<file path="src/rtl/onehot_req_arbiter_pkg.sv">
// rtl/onehot_req_arbiter_pkg.sv - shared FSM encodings and default sizes for the request arbiter
package onehot_req_arbiter_pkg;

    // Encodings are fixed so the state can be read directly in a waveform
    typedef enum logic [1:0] {
        IDLE  = 2'd0,
        GRANT = 2'd1,
        GAP   = 2'd2
    } arb_state_t;

    localparam int ARB_N_DEF     = 8;
    localparam int ARB_CNT_W_DEF = 8;

endpackage

</file>
<file path="src/rtl/onehot_req_arbiter_pick.sv">
// rtl/onehot_req_arbiter_pick.sv - one-hot selector: first set pending bit found from a start index
module onehot_pick
    import onehot_req_arbiter_pkg::*;
#(
    parameter int N     = ARB_N_DEF,
    parameter int IDX_W = 3,
    parameter bit DESC  = 1'b1
) (
    input  logic [N-1:0]     pending,
    input  logic [IDX_W-1:0] start,
    output logic [N-1:0]     sel
);

    // Bit position visited at step k of the wrapping search
    function automatic int pos_of(input int s, input int k);
        if (DESC) begin
            return (s - k + N) % N;
        end
        return (s + k) % N;
    endfunction

    logic found;

    // Walk all N positions from start (wrapping) and mark the first pending one
    always_comb begin
        sel   = '0;
        found = 1'b0;
        for (int k = 0; k < N; k++) begin
            if (!found && pending[pos_of(int'(start), k)]) begin
                sel[pos_of(int'(start), k)] = 1'b1;
                found = 1'b1;
            end
        end
    end

endmodule

</file>
<file path="src/rtl/onehot_req_arbiter.sv">
// rtl/onehot_req_arbiter.sv - sticky request latch and one-hot grant issuer; ARB_RR_EN selects round-robin
module onehot_req_arbiter
    import onehot_req_arbiter_pkg::*;
#(
    parameter int N     = ARB_N_DEF,
    parameter int CNT_W = ARB_CNT_W_DEF
) (
    input  logic             clk,
    input  logic             rst,
    input  logic [N-1:0]     req_in,
    input  logic             gnt_ack,
    output logic [N-1:0]     gnt,
    output logic             gnt_valid,
    output logic [N-1:0]     pending,
    output logic [CNT_W-1:0] dup_cnt
);

    localparam int IDX_W = (N > 1) ? $clog2(N) : 1;
    localparam int PC_W  = $clog2(N + 1);
    localparam int SUM_W = CNT_W + PC_W;

    arb_state_t       state;
    arb_state_t       state_next;
    logic [N-1:0]     gnt_q;
    logic [N-1:0]     pick_sel;
    logic [N-1:0]     clr_mask;
    logic [N-1:0]     dup_bits;
    logic [IDX_W-1:0] pick_start;
    logic [PC_W-1:0]  dup_pc;
    logic [SUM_W-1:0] dup_sum;
    logic             ack_fire;
    logic             load_grant;

    assign ack_fire   = (state == GRANT) && gnt_ack;
    assign load_grant = (state == IDLE) && (|pending);

`ifdef ARB_RR_EN
    logic [IDX_W-1:0] ptr;
    logic [IDX_W-1:0] sel_idx;

    // Search begins one position past the most recently granted bit
    always_comb begin
        pick_start = (ptr == IDX_W'(N - 1)) ? '0 : ptr + 1'b1;
    end

    // Binary index of the selected bit, used to advance the pointer
    always_comb begin
        sel_idx = '0;
        for (int i = 0; i < N; i++) begin
            if (pick_sel[i]) begin
                sel_idx = IDX_W'(i);
            end
        end
    end

    // Pointer follows each grant as it is issued
    always_ff @(posedge clk) begin
        if (rst) begin
            ptr <= IDX_W'(N - 1);
        end else if (load_grant) begin
            ptr <= sel_idx;
        end
    end

    onehot_pick #(
        .N     (N),
        .IDX_W (IDX_W),
        .DESC  (1'b0)
    ) u_pick (
        .pending (pending),
        .start   (pick_start),
        .sel     (pick_sel)
    );
`else
    // Fixed priority: scan downward from the top bit
    assign pick_start = IDX_W'(N - 1);

    onehot_pick #(
        .N     (N),
        .IDX_W (IDX_W),
        .DESC  (1'b1)
    ) u_pick (
        .pending (pending),
        .start   (pick_start),
        .sel     (pick_sel)
    );
`endif

    // State register
    always_ff @(posedge clk) begin
        if (rst) begin
            state <= IDLE;
        end else begin
            state <= state_next;
        end
    end

    // Next-state logic: IDLE -> GRANT -> (ack) GAP -> IDLE
    always_comb begin
        state_next = state;
        case (state)
            IDLE:    if (|pending) state_next = GRANT;
            GRANT:   if (gnt_ack)  state_next = GAP;
            GAP:     state_next = IDLE;
            default: state_next = IDLE;
        endcase
    end

    // Grant is captured once on entry to GRANT so later requests cannot disturb it
    always_ff @(posedge clk) begin
        if (rst) begin
            gnt_q <= '0;
        end else if (load_grant) begin
            gnt_q <= pick_sel;
        end
    end

    // Outputs: the grant is only visible while in GRANT, keeping the encoder input zero otherwise
    always_comb begin
        gnt_valid = (state == GRANT);
        gnt       = gnt_valid ? gnt_q : '0;
    end

    // Pending latch: new requests OR in; an acked grant clears its bit unless re-requested this edge
    always_comb begin
        clr_mask = ack_fire ? gnt_q : '0;
    end

    always_ff @(posedge clk) begin
        if (rst) begin
            pending <= '0;
        end else begin
            pending <= (pending & ~clr_mask) | req_in;
        end
    end

    // Count duplicate requests this edge and add them with saturation
    always_comb begin
        dup_bits = req_in & pending;
        dup_pc   = '0;
        for (int i = 0; i < N; i++) begin
            dup_pc = dup_pc + PC_W'(dup_bits[i]);
        end
        dup_sum = SUM_W'(dup_cnt) + SUM_W'(dup_pc);
    end

    always_ff @(posedge clk) begin
        if (rst) begin
            dup_cnt <= '0;
        end else if (dup_sum > SUM_W'({CNT_W{1'b1}})) begin
            dup_cnt <= '1;
        end else begin
            dup_cnt <= dup_sum[CNT_W-1:0];
        end
    end

endmodule

</file>
<file path="config.mk">
export PLATFORM = ihp-sg13g2
export DESIGN_NAME = onehot_req_arbiter
export DESIGN_NICKNAME = d
export VERILOG_FILES = /design/src/rtl/onehot_req_arbiter_pkg.sv /design/src/rtl/onehot_req_arbiter_pick.sv /design/src/rtl/onehot_req_arbiter.sv
export SDC_FILE = /design/constraint.sdc
export NUM_CORES = 1
export LEC_CHECK = 0
export BUFFER_PORTS_ARGS = -buffer_cell sg13g2_buf_2
export CAP_MARGIN = 10
export CORE_ASPECT_RATIO = 0.75
export CORE_MARGIN = 20
export CORE_UTILIZATION = 55
export CTS_CLUSTER_DIAMETER = 60
export CTS_CLUSTER_SIZE = 7
export DETAILED_ROUTE_END_ITERATION = 8
export PLACE_DENSITY = 0.79
export SLEW_MARGIN = 25
export SYNTH_ARGS = -nofsm -noshare
export SYNTH_HDL_FRONTEND = slang
export SYNTH_SLANG_ARGS = --single-unit
</file>
<file path="constraint.sdc">
create_clock -name clk -period 5.7 [get_ports clk]
set_input_delay 1.14 -clock clk [delete_from_list [all_inputs] [get_ports clk]]
set_output_delay 1.14 -clock clk [all_outputs]
set_load 0.01 [all_outputs]
</file>
* Word level (Yosys, flattened, before mapping)
Index checks and enable logic that the tools add are counted.
** Word-level totals
- Logic and storage cells :: 60
- Output and inout port bits :: 25
- Register bits after elaboration :: 26
- Memories :: 0
- Memory bits (read-only) :: 0
- Bits in latches :: 0
- Memory bits (writable) :: 0
** Operators by class
- Multiplexer cells :: 21
- Divide/modulo/power cells :: 0
- Order comparisons :: 1
- Bitwise operators :: 4
- Equality and inequality tests :: 3
- Multiply operators :: 0
- Add/subtract/negate cells :: 8
- Shifts and indexed selects :: 0
- Reductions and logical operators :: 19
** Operator list (number)
- $mux W8 :: 4
- $add A4 B1 Y4 :: 4
- $and A8 B8 Y8 :: 2
- $add A8 B4 Y9 :: 1
- $gt A9 B8 Y1 const B :: 1
- $logic_and A1 B1 Y1 :: 9
- $mux W1 :: 8
- $not A8 Y8 :: 1
- $or A8 B8 Y8 :: 1
- $reduce_or A8 Y1 :: 1
- $logic_not A1 Y1 :: 7
- $mux W7 :: 1
- $mux W2 :: 3
- $mux W6 :: 1
- $mux W5 :: 1
- $add A3 B1 Y4 :: 1
- $mux W4 :: 1
- $pmux W2 S2 :: 1
- $add A2 B1 Y3 :: 1
- $mux W3 :: 1
- $add A1 B1 Y2 :: 1
- $eq A2 B1 Y1 const B :: 1
- $logic_not A2 Y1 :: 1
- $ne A2 B1 Y1 const B :: 1
- other kinds (2) :: 2

* Longest topological paths before layout
Gate-level depths: netlist of run 1.
- Depth in word-level cells :: 22
- Depth in mapped cells :: 12
- Gate-level depth less buffers :: 9

* Modules after synthesis
A second synthesis of run 1 with hierarchy kept.
** Unflattened totals
- Cell total of the unflattened synthesis :: 393
- Area total of the unflattened synthesis :: 5027.0 um2
** Modules (own cells, without submodules)
- onehot_req_arbiter :: cells each 220, area each 3093.3 um2, seq. area each 1273.7 um2, instances 1
- onehot_pick :: cells each 173, area each 1933.7 um2, seq. area each 0.0 um2, instances 1

* Worst setup path after synthesis of run 1
Ideal clock, no wire load.
- Kind :: input to register
- Start point :: input port req_in[2]
- End point :: register dup_cnt[2]
- Required time :: 5.584 ns
- Setup time :: 0.116 ns
- Stages :: 10
- Data arrival time :: 2.508 ns
- Slack :: 3.075 ns
- Cells stage by stage :: nand2_2 > xor2_1 > xnor2_1 > xnor2_1 > o21ai_1 > a221oi_1 > or3_2 > buf_8 > a221oi_1 > and2_1
** Between the ends
- Word-level cells in the longest chain between the ends :: 10
** Ends and longest elaborated chain
- from (decl) :: line onehot_req_arbiter.sv:10 : input logic [N-1:0] req_in,
- $and A8 B8 Y8 * :: line onehot_req_arbiter.sv:139 : dup_bits = req_in & pending;
- $add A2 B1 Y3 * :: line onehot_req_arbiter.sv:142 : dup_pc = dup_pc + PC_W'(dup_bits[i]);
- $add A3 B1 Y4 * :: line onehot_req_arbiter.sv:142
- $add A4 B1 Y4 * (4 in a row) :: line onehot_req_arbiter.sv:142
- $add A8 B4 Y9 * :: line onehot_req_arbiter.sv:144 : dup_sum = SUM_W'(dup_cnt) + SUM_W'(dup_pc);
- $gt A9 B8 Y1 :: line onehot_req_arbiter.sv:150 : end else if (dup_sum > SUM_W'({CNT_W{1'b1}})) begin
- $mux W8 * :: line onehot_req_arbiter.sv:150
- to (signal assigned) :: line onehot_req_arbiter.sv:153 : dup_cnt <= dup_sum[CNT_W-1:0];
- to (decl) :: line onehot_req_arbiter.sv:15 : output logic [CNT_W-1:0] dup_cnt
Every way passes the cells marked *; elsewhere a longest branch is shown, timed or not.
A chain may end at the register's enable or synchronous reset.

* Final worst setup path of run 1
- Start point :: input port req_in[7]
- End point :: register dup_cnt[5]
** Between the ends
- Word-level cells in the longest chain between the ends :: 5
** Ends and longest elaborated chain (line)
- $and A8 B8 Y8 * :: onehot_req_arbiter.sv:139
- $add A4 B1 Y4 * :: onehot_req_arbiter.sv:142
- $add A8 B4 Y9 * :: onehot_req_arbiter.sv:144
- $gt A9 B8 Y1 :: onehot_req_arbiter.sv:150
- $mux W8 * :: onehot_req_arbiter.sv:150
Marked as above.

==> results of run 1 <==
-- state kept, by name, indices dropped and copies added, names as in the netlist --
| name | flops |
|---|---|
| pending | 8 |
| state | 2 |
| gnt_q | 8 |
| dup_cnt | 8 |
-- power by group through the flow --
stage               Combinational [W]   Clock, W  Sequential (W)
global placement             0.000122          0        0.000283
finish                       0.000125  0.0000727        0.000279
floorplan                   0.0000961          0        0.000281
global route                 0.000139  0.0000838        0.000281
CTS                          0.000124  0.0000750        0.000279
detailed placement           0.000123          0        0.000283
-- critical path, cell delays in order --
cell and delay, ns:
buf_2 0.08, and2_1 0.19, xnor2_1 0.19, xnor2_1 0.14, xnor2_1 0.17, o21ai_1 0.15
a221oi_1 0.20, nor3_1 0.12, nor3_1 0.17, mux2_1 0.19
-- layout make-up --
cell class | instances | area [um^2] | share of cell area
tie cells | 26 | 189 | 0.0491
clock inverters | 2 | 10.9 | 0.00283
inverters | 12 | 65.3 | 0.0170
flip-flops and latches | 26 | 1270 | 0.331
multi-input cells | 187 | 1850 | 0.481
clock buffers | 5 | 72.6 | 0.0189
repair buffers | 44 | 383 | 0.0996
-- worst max path at each step --
stage,startpoint,endpoint,slack (ns),cells after the start
final,req_in[7],dup_cnt[5]$_SDFF_PP0_,3.04,10
after global routing,req_in[7],dup_cnt[5]$_SDFF_PP0_,2.85,10
after CTS,req_in[7],dup_cnt[5]$_SDFF_PP0_,3.02,10
after detailed placement,req_in[7],dup_cnt[5]$_SDFF_PP0_,2.83,10
after global placement,req_in[7],dup_cnt[5]$_SDFF_PP0_,2.85,10
after floorplan,req_in[2],dup_cnt[2]$_SDFF_PP0_,3.08,10
-- per-stage QoR --
stage | total power, W | instances | utilization | hold WS, ns
after detailed placement | 0.000406 | 295 | 0.652 | 0.302
after CTS | 0.000478 | 302 | 0.666 | 0.316
after floorplan | 0.000378 | 265 | - | 0.279
final | 0.000478 | 302 | 0.666 | 0.312
after global placement | 0.000405 | 295 | 0.652 | 0.297
after global routing | 0.000504 | 302 | 0.666 | 0.336
-- layout by cell type, fill, tap and decap left out, types with 10 or more instances in the layout --
| master | n |
|---|---|
| nor2_1 | 21 |
| tiehi | 26 |
| dfrbpq_1 | 26 |
| nor3_1 | 12 |
| o21ai_1 | 10 |
| inv_1 | 14 |
| nand3_1 | 13 |
| nand2_1 | 24 |
| a21oi_1 | 27 |
| buf_2 | 35 |
| and2_1 | 15 |
-- metal layers --
layer,vias to the layer above,track usage
Metal2,776,0.168
Metal3,36,0.110
Metal4,0,0
Metal1,961,-
Metal5,-,0
-- logic make-up (layout without fill, tap and decap cells) --
kind of cell / Yosys count / count (layout) / share of synthesized area
AOI/OAI and AO/OA: 58 / 58 / 0.180
xor gates and xnor gates: 11 / 11 / 0.0478
buffers and inverters: 26 / 63 / 0.0625
DFF: 26 / 26 / 0.382
muxes: 4 / 4 / 0.0217
other: 1 / 26 / 0.00217
and+or+nand+nor: 114 / 114 / 0.304
==> run_results.csv, run 1 <==
group,metric,value,unit
place,gp_congestion,0.504,
sta,setup-tns-final,0,ns
sta,slew_viol_final,0,
detailed_routing,wl_per_cell,21.0,um
clock_tree,cts_setup_buffers,0,
sta,clock_skew,0.00264,ns
die,coreArea,0.00577,mm^2
yosys,synth_top_area_cell,"dfrbpq_1",
power,pwr-share-seq,0.585,
clock_tree,cts.htree.levels,2,
sta,setup_viol,0,
final_layout,stdcell_area,0.00384,mm^2
die,ios,36,
critical_path,cp.arrival,2.74,ns
yosys,synth.top_cell.area_share,0.382,
clock_tree,clk_pin_slew,0.05,ns
critical_path,r2r_cells,9,
sta,fmax,376,MHz
clock_tree,cts_tree,"done",
yosys,yosys.cell_count.top_type,"a21oi_1",
sta,worstMarginPinSlew,0.357,ns
detailed_routing,initialDrtViolationCount,129,
yosys,ys_warn_count,1,
detailed_routing,routed_wl,6.36,mm
clock_tree,clock_latency,0.19,ns
clock_tree,cts_made_buffers,5,
die,design.die.area,0.0140,mm^2
global_route,grt_pass1_wl,10.9,mm
yosys,seq_area_frac_synth,0.382,
power,netSwitchingFraction,0.266,
min_path,whs_path_depth,2,
run_status,status,"complete, no violations",
critical_path,worstPathMaxFanout,8,
die,die_w,130,um
clock_tree,postCtsResizedCells,0,
detailed_routing,metal2Wirelength,3.15,mm
detailed_routing,firstDrtPassIters,4,
power,p_leak,134,nW
global_route,antenna_found_initial,0,
sta,fin_crit_sh,0.467,
job,maxCapViolations,0,
clock_tree,clockBufferDepth,2,
min_path,hold_start,"gnt_q[4]$_SDFFE_PP0P_",
sta,fin_ws,3.04,ns
detailed_routing,avgViaCountPerCell,5.87,
sta,hold_violations,0,
power,p_switching,0.000127,W
critical_path,reg2reg_to,"dup_cnt[5]$_SDFF_PP0_",
critical_path,required,5.78,ns
critical_path,crit_type,"in2reg",
critical_path,r2r_setup_slack,3.79,ns
min_path,hold_class,"reg2reg",
sta,fanout_violations,0,
yosys,synthCells,240,
global_route,gr-total-overflow,0,
detailed_routing,wl_metal4,161,um
die,n_tap_cell,0,
clock_tree,clock-sinks,26,
power,vdd_drop_max,1.57,mV
sta,rsz0062_at_grt,"false",
yosys,synth_common_cells,"27 x a21oi_1, 26 x dfrbpq_1, 24 x nand2_1",
yosys,synthDistinctLibCells,32,
global_route,grt_max_degree,9,
sta,finalCriticalPeriod,2.66,ns
detailed_routing,top_layer,"Metal4",
die,dieHeight,107,um
final_layout,layout-drive-gt1-share,0.152,
die,num_rows,17,
yosys,synth_area,0.00334,mm^2
final_layout,nNetsFinal,313,
clock_tree,cts_hold_buffers,0,
sta,relSlewSlack,0.858,
global_route,first_global_vias,1877,
place,dpl.hpwl,5.17,mm
yosys,synth.avg_cell_area,13.9,um^2
final_layout,antenna_cells,0,
yosys,synth.area.top_cells,"dfrbpq_1 38%, a21oi_1 7.3%, nand2_1 5.2%",
yosys,ys.flop_type,"dfrbpq_1",
place,port_buffers,35,
global_route,grt_util_all_layers,0.0671,
power,pwr-share-clk,0.152,
place,placed_area,0.00376,mm^2
place,dpl_worst_slack,2.83,ns
critical_path,r2r-start,"pending[7]$_SDFF_PP0_",
critical_path,start_kind,"primary input",
clock_tree,root_buffer,"buf_4",
final_layout,area_growth,15.1,%
detailed_routing,drc_errors,0,
detailed_routing,via_count,1773,
critical_path,end_kind,"flip-flop",
min_path,min_to,"gnt_q[4]$_SDFFE_PP0P_",
yosys,synth-seq-cells,26,
detailed_routing,metal3_wirelength,3.04,mm
final_layout,fillCellCount,305,
power,p_comb_frac,0.263,
power,power_density,124,mW/mm^2
detailed_routing,drt.antenna.violating_nets,0,
power,internal-power,0.000350,W
die,initial_core_util,0.579,
Power figures use the tool's default switching activity.
==> inputs of run 2 (changes only) <==
--- a/config.mk
+++ b/config.mk
@@ -5,15 +5,16 @@
 export SDC_FILE = /design/constraint.sdc
 export NUM_CORES = 1
 export LEC_CHECK = 0
+export ABC_AREA = 1
 export BUFFER_PORTS_ARGS = -buffer_cell sg13g2_buf_2
 export CAP_MARGIN = 10
 export CORE_ASPECT_RATIO = 0.75
 export CORE_MARGIN = 20
-export CORE_UTILIZATION = 55
+export CORE_UTILIZATION = 50
 export CTS_CLUSTER_DIAMETER = 60
 export CTS_CLUSTER_SIZE = 7
 export DETAILED_ROUTE_END_ITERATION = 8
-export PLACE_DENSITY = 0.79
+export PLACE_DENSITY = 0.78
 export SLEW_MARGIN = 25
 export SYNTH_ARGS = -nofsm -noshare
 export SYNTH_HDL_FRONTEND = slang
==> constraint.sdc (replaced) <==
create_clock -name clk -period 2.3 [get_ports clk]
set_input_delay 0.46 -clock clk [delete_from_list [all_inputs] [get_ports clk]]
set_output_delay 0.46 -clock clk [all_outputs]
set_load 0.01 [all_outputs]
==> run 2 against run 1 <==
  * Sequential cell count unchanged
  * Power up 140%
  * Final area down 9.2%
  * Clock power up 150%
  * Sequential power up 150%
  * Critical endpoint is now dup_cnt[0]$_SDFF_PP0_
  * Largest cell class unchanged
==> run_results.csv, run 2 <==
group,metric,value,unit
run_status,status,"complete, no violations",
die,coreArea,0.00520,mm^2
yosys,synth-xor-area-share,0.0520,
power,p_total,0.00114,W
power,vdd_drop_max,2.46,mV
critical_path,path_cells,"buf_16 > nand3_1 > nand3_1 > nand3_1 > nand3_1 > and2_1 > xor2_1 > xor2_1 > o21ai_1 > nand2_1 > nand2_2 > nand2_2 > nand2_2 > nand3_1 > nor3_2 > nor2b_1 > nor2b_1",
critical_path,crit_type,"in2reg",
yosys,seq_area_frac_synth,0.456,
yosys,synth_common_cells,"29 x inv_1, 26 x dfrbpq_1, 22 x nand3_1",
place,placed_area,0.00332,mm^2
yosys,synth_area,0.00279,mm^2
sta,finalCriticalPeriod,2.15,ns
sta,fin_crit_sh,0.936,
global_route,first_global_vias,1402,
detailed_routing,routed_wl,5.51,mm
die,num_rows,16,
sta,worstMarginPinSlew,0.199,ns
critical_path,start_kind,"primary input",
yosys,synthCells,201,
global_route,grt_util_all_layers,0.0590,
job,maxCapViolations,0,
final_layout,layout-drive-gt1-share,0.206,
place,dpl.hpwl,4.54,mm
yosys,synthDistinctLibCells,24,
final_layout,reg_top3,"dup_cnt (8), gnt_q (8), pending (8)",
critical_path,cp.arrival,2.22,ns
critical_path,end_kind,"flip-flop",
detailed_routing,initialDrtViolationCount,57,
detailed_routing,firstDrtPassIters,4,
place,gp_congestion,0.477,
final_layout,layout_common_cells,"33 x buf_2, 31 x inv_1, 26 x dfrbpq_1, 26 x tiehi, 22 x nand3_1",
clock_tree,root_buffer,"buf_4",
detailed_routing,drt.antenna.violating_nets,0,
power,power_density,326,mW/mm^2
yosys,ys.flop_type,"dfrbpq_1",
min_path,hold_class,"reg2reg",
final_layout,nNetsFinal,288,
yosys,yosys.cell_count.top_type,"inv_1",
sta,hold_violations,0,
sta,slew_viol_final,0,
clock_tree,clock_latency,0.19,ns
global_route,antenna_found_initial,0,
yosys,yosys.area_share.simple,0.300,
yosys,synth_mux_area_frac,0,
yosys,synth_compound_area_frac,0.114,
yosys,ys_warn_count,1,
critical_path,cp_slowest_cell,"nor3_2",
detailed_routing,wl_per_cell,19.9,um
critical_path,critical-path-max-stage-delay,0.22,ns
yosys,synth.area.top_cells,"dfrbpq_1 46%, nand3_1 7.2%, a21oi_1 6.8%",
sta,rsz0062_at_grt,"true",
global_route,grt_max_degree,9,
clock_tree,cts_made_buffers,5,
place,port_buffers,35,
clock_tree,cts_hold_buffers,0,
yosys,synth_top_area_cell,"dfrbpq_1",
die,n_tap_cell,0,
critical_path,r2r_setup_slack,0.20,ns
die,initial_core_util,0.537,
detailed_routing,drc_errors,0,
sta,relSlewSlack,0.921,
sta,setup_viol,0,
clock_tree,clock-sinks,26,
final_layout,mostFrequentLayoutCell,"buf_2",
sta,clock_skew,0.00409,ns
clock_tree,cts.htree.levels,2,
global_route,grt_pass1_wl,8.74,mm
clock_tree,clockBufferDepth,2,
clock_tree,cts_tree,"done",
clock_tree,clk_pin_slew,0.05,ns
sta,fmax,465,MHz
yosys,synth.avg_cell_area,13.9,um^2
critical_path,crit_top_cell,"nand3_1",
power,p_leak,122,nW
yosys,synth_comb_area_leader,"simple AND/OR/NAND/NOR gates",
die,ios,36,
final_layout,area_growth,25.1,%
critical_path,worstPathMaxFanout,6,
sta,fanout_violations,0,
yosys,synth-seq-cells,26,
critical_path,required,2.36,ns
detailed_routing,avgViaCountPerCell,5.18,
final_layout,antenna_cells,0,
global_route,gr-total-overflow,0,
final_layout,stdcell_area,0.00349,mm^2
detailed_routing,via_count,1436,
yosys,synth.top_cell.area_share,0.456,
die,design.die.area,0.0132,mm^2
die,die_w,126,um
die,dieHeight,105,um
==> run 2: cell types whose count changed in the layout (fill, tap and decap cells not counted), moves of 8 or more <==
cell | previous run | this run
inv_1 | 14 | 31
and2_1 | 15 | 2
a22oi_1 | 9 | 0
nand3_1 | 13 | 22
nand2_1 | 24 | 16
==> run 2: cell type report <==
type,count,area [um^2]
inverter,32,180
tie,26,189
multi-input combinational,139,1310
sequential,26,1270
fill,285,1710
timing repair buffer,47,455
clock buffer,5,72.6
clock inverter,2,10.9
==> run 2: final timing paths <==
| kind | start | to | depth (start not counted) |
|---|---|---|---|
| setup / recovery | req_in[0] | dup_cnt[0]$_SDFF_PP0_ | 17 |
| hold / removal | gnt_q[7]$_SDFFE_PP0P_ | gnt_q[7]$_SDFFE_PP0P_ | 2 |
| setup reg to reg | pending[0]$_SDFF_PP0_ | dup_cnt[0]$_SDFF_PP0_ | 16 |
| hold reg to reg | gnt_q[7]$_SDFFE_PP0P_ | gnt_q[7]$_SDFFE_PP0P_ | 2 |
==> run 2: worst max-delay path: cells and delay by family <==
kind                      cells  cell delay (ns)
xor gates and xnor gates      2             0.27
and+or+nand+nor              13             1.32
buffers and inverters         1             0.05
AOI/OAI and AO/OA             1             0.13
==> run 2: cell families after synthesis <==
family          count (synthesis)
simple gates                   95
buf+inv                        35
compound gates                 34
flops                          26
xor+xnor                       10
other cells                     1
==> run 2: what timing repair did <==
action,4_1_cts,5_1_grt
setup buffers,0,4
endpoints found under the setup margin,0,8
resized for setup,0,5
==> run 2: report_power, final <==
group	internal [W]	total (W)	switching (W)
Combinational	0.000124	0.000268	0.000144
Clock	0.0000831	0.000180	0.0000966
Sequential	0.000668	0.000691	0.0000224
==> run 2: through the flow <==
step	TNS (ns)	worst slack, ns	hold WS [ns]	instances	utilization
6_report	0	0.148	0.318	277	0.672
4_1_cts	0	0.138	0.321	273	0.655
3_3_place_gp	0	0.0733	0.290	266	0.639
3_5_place_dp	-0.233	-0.0559	0.307	266	0.639
2_1_floorplan	0	0.201	0.275	226	-
5_1_grt	-0.0692	-0.0332	0.338	277	0.672
==> run 2: routing by layer <==
layer | vias up | wire, um | global-route usage
Metal1 | 788 | - | -
Metal4 | 2 | 128 | 0
Metal2 | 615 | 3060 | 0.157
Metal5 | - | 7 | 0
Metal3 | 31 | 2310 | 0.0886
==> inputs of run 3 (changes only) <==
--- a/config.mk
+++ b/config.mk
@@ -10,7 +10,7 @@
 export CAP_MARGIN = 10
 export CORE_ASPECT_RATIO = 0.75
 export CORE_MARGIN = 20
-export CORE_UTILIZATION = 50
+export CORE_UTILIZATION = 54
 export CTS_CLUSTER_DIAMETER = 60
 export CTS_CLUSTER_SIZE = 7
 export DETAILED_ROUTE_END_ITERATION = 8
@@ -18,4 +18,5 @@
 export SLEW_MARGIN = 25
 export SYNTH_ARGS = -nofsm -noshare
 export SYNTH_HDL_FRONTEND = slang
+export SYNTH_HIERARCHICAL = 1
 export SYNTH_SLANG_ARGS = --single-unit
==> run 3 against run 2 <==
  * Via count is 92% higher
  * Register-to-register slack got worse by 0.04 ns
  * Clock power increased by 4%
  * Critical endpoint unchanged
  * Synthesized cell count grew 110%
  * Sequential power is 0.9% higher
  * Final cell count rose by 78%
  * Maximum frequency fell by 1.5%
  * Critical path type unchanged
  * Routed wire length increased by 78%
  * Sequential cell count unchanged
  * Setup slack got worse by 0.032 ns
==> run_results.csv, run 3 <==
group,metric,value,unit
final_layout,layout_common_cells,"88 x nand2_1, 71 x nand3_1, 43 x inv_1",
critical_path,critPathCapture,"dup_cnt[0]$_SDFF_PP0_",
yosys,synth-seq-cells,26,
yosys,synthDistinctLibCells,29,
clock_tree,cts_made_buffers,5,
final_layout,fillCellCount,460,
power,vdd_drop_max,3.02,mV
power,netSwitchingFraction,0.291,
die,initial_core_util,0.577,
place,dpl.hpwl,7.92,mm
clock_tree,clk_pin_slew,0.05,ns
final_layout,antenna_cells,0,
global_route,first_global_vias,2731,
clock_tree,clock-sinks,26,
yosys,synth-xor-area-share,0.0375,
die,ios,36,
detailed_routing,drt.antenna.violating_nets,0,
power,power_density,246,mW/mm^2
detailed_routing,wl_per_cell,19.9,um
sta,slew_viol_final,0,
global_route,antenna_found_initial,0,
sta,setup_viol,0,
yosys,yosys.area_share.simple,0.487,
yosys,yosys.cell_count.top_type,"nand2_1",
sta,fanout_violations,0,
yosys,ys_warn_count,4,
clock_tree,root_buffer,"buf_4",
power,internal-power,0.000920,W
yosys,synth_common_cells,"88 x nand2_1, 71 x nand3_1, 42 x nor2b_1",
die,n_tap_cell,0,
sta,fin_crit_sh,0.950,
final_layout,nNetsFinal,505,
yosys,synthCells,415,
yosys,synth_top_area_cell,"dfrbpq_1",
sta,clock_skew,0.00519,ns
power,pwr-share-seq,0.537,
critical_path,cp-startpoint,"req_in[0]",
critical_path,start_kind,"primary input",
final_layout,stdcell_area,0.00527,mm^2
detailed_routing,via_count,2751,
power,p_switching,0.000378,W
global_route,grt_pass1_wl,16.0,mm
critical_path,cp.arrival,2.26,ns
power,p_comb_frac,0.319,
final_layout,area_growth,13.4,%
yosys,synth.top_cell.area_share,0.274,
clock_tree,clockBufferDepth,2,
global_route,gr-total-overflow,0,
yosys,synth_area,0.00465,mm^2
sta,fin_ws,0.116,ns
place,port_buffers,35,
sta,fmax,458,MHz
detailed_routing,avgViaCountPerCell,5.57,
detailed_routing,firstDrtPassIters,4,
critical_path,required,2.38,ns
yosys,ys.flop_type,"dfrbpq_1",
die,dieHeight,120,um
power,pwr-share-clk,0.144,
clock_tree,cts_tree,"done",
yosys,synth_compound_area_frac,0.110,
global_route,grt_util_all_layers,0.0769,
power,p_leak,193,nW
die,die_w,147,um
clock_tree,cts_hold_buffers,0,
detailed_routing,initialDrtViolationCount,135,
critical_path,crit_type,"in2reg",
power,p_total,0.00130,W
global_route,grt_max_degree,20,
final_layout,reg_top3,"dup_cnt (8), gnt_q (8), pending (8)",
critical_path,worstPathMaxFanout,6,
sta,worstMarginPinSlew,0.307,ns
place,gp_congestion,0.495,
yosys,synth.avg_cell_area,11.2,um^2
detailed_routing,routed_wl,9.82,mm
place,placed_area,0.00511,mm^2
run_status,status,"complete, no violations",
critical_path,r2r_setup_slack,0.16,ns
yosys,seq_area_frac_synth,0.274,
sta,whs,0.319,ns
min_path,hold_class,"reg2reg",
detailed_routing,drc_errors,0,
sta,hold_violations,0,
critical_path,r2r_cells,18,
yosys,synth_comb_area_leader,"simple AND/OR/NAND/NOR gates",
die,num_rows,20,
die,coreArea,0.00806,mm^2
clock_tree,clock_latency,0.20,ns
clock_tree,cts.htree.levels,2,
die,design.die.area,0.0177,mm^2
yosys,synth_mux_area_frac,0,
sta,relSlewSlack,0.878,
critical_path,reg2reg_to,"dup_cnt[0]$_SDFF_PP0_",
sta,finalCriticalPeriod,2.18,ns
final_layout,layout-drive-gt1-share,0.130,
job,maxCapViolations,0,
critical_path,r2r-start,"pending[2]$_SDFF_PP0_",
critical_path,end_kind,"flip-flop",
sta,rsz0062_at_grt,"true",
place,dpl_worst_slack,-0.0666,ns
final_layout,mostFrequentLayoutCell,"nand2_1",
yosys,synth.area.top_cells,"dfrbpq_1 27%, nand3_1 14%, nand2_1 14%",
## run 3: cell count changes in the layout (fill, tap and decap cells not counted), sizes merged, moves of 3 or more
cell    delta
nand3     +49
tiehi      +4
inv       +12
nand2     +72
nor3       -3
o21ai      +9
buf        +8
nor2b     +26
a21oi      +9
nand2b     +3
nor2      +18
## run 3: area by class of cell
type	instances	area, um^2	area share
inverters	44	245	0.0465
multi-input cells	332	2950	0.560
clock buffers	5	72.6	0.0138
repair buffers	55	499	0.0946
tie cells	30	218	0.0413
clock inverters	2	10.9	0.00206
flip-flops and latches	26	1270	0.242
## run 3: worst min-delay path by stage
stage / startpoint / endpoint / cells past startpoint
6_report: dup_cnt[7]$_SDFF_PP0_ / dup_cnt[6]$_SDFF_PP0_ / 2
4_1_cts: dup_cnt[7]$_SDFF_PP0_ / dup_cnt[6]$_SDFF_PP0_ / 2
5_1_grt: dup_cnt[7]$_SDFF_PP0_ / dup_cnt[6]$_SDFF_PP0_ / 2
2_1_floorplan: gnt_q[0]$_SDFFE_PP0P_ / gnt_q[0]$_SDFFE_PP0P_ / 2
3_5_place_dp: dup_cnt[7]$_SDFF_PP0_ / dup_cnt[6]$_SDFF_PP0_ / 2
3_3_place_gp: dup_cnt[7]$_SDFF_PP0_ / dup_cnt[6]$_SDFF_PP0_ / 2
## run 3: power by group through the flow
stage	clock network [W]	registers [W]	logic, W
after floorplan	0	0.000707	0.000289
after global placement	0	0.000705	0.000381
after detailed placement	0	0.000705	0.000393
after CTS	0.000192	0.000697	0.000395
after global routing	0.000210	0.000700	0.000460
final	0.000188	0.000697	0.000414
## run 3: metrics by stage
step,TNS [ns],std cells,utilization
6_report,0,494,0.655
5_1_grt,-0.0878,494,0.655
4_1_cts,0,489,0.645
3_5_place_dp,-0.419,482,0.634
3_3_place_gp,0,482,0.634
2_1_floorplan,0,444,-
## run 3: logic make-up after synthesis
logic type | after synthesis
xor gates and xnor gates | 12
DFF | 26
and+or+nand+nor | 267
buffers and inverters | 56
AOI/OAI and AO/OA | 53
other | 1
## run 3: timing repair
| action | in CTS | in global routing |
|---|---|---|
| endpoints found under the setup margin | 0 | 8 |
| gates resized for setup | 0 | 3 |
| setup buffers | 0 | 5 |
## run 3: per-layer routing
layer   routed length, um  GRT usage  vias to the layer above
Metal5                  4          0                        -
Metal2               4890      0.183                     1205
Metal4                269          0                        2
Metal3               4660      0.131                       61
Metal1                  -          -                     1483
## run 3: worst max-delay path, stage by stage
cell	delay [ns]
buf_16	0.05
nand3_1	0.15
nand3_1	0.11
nand3_1	0.15
nand3_1	0.10
and2_1	0.13
xor2_1	0.17
xor2_1	0.11
o21ai_1	0.14
nand2_1	0.10
nand2_2	0.05
nand2_2	0.05
nand2_2	0.04
nand3_1	0.11
nor3_2	0.20
nor2b_1	0.07
nor2b_1	0.07
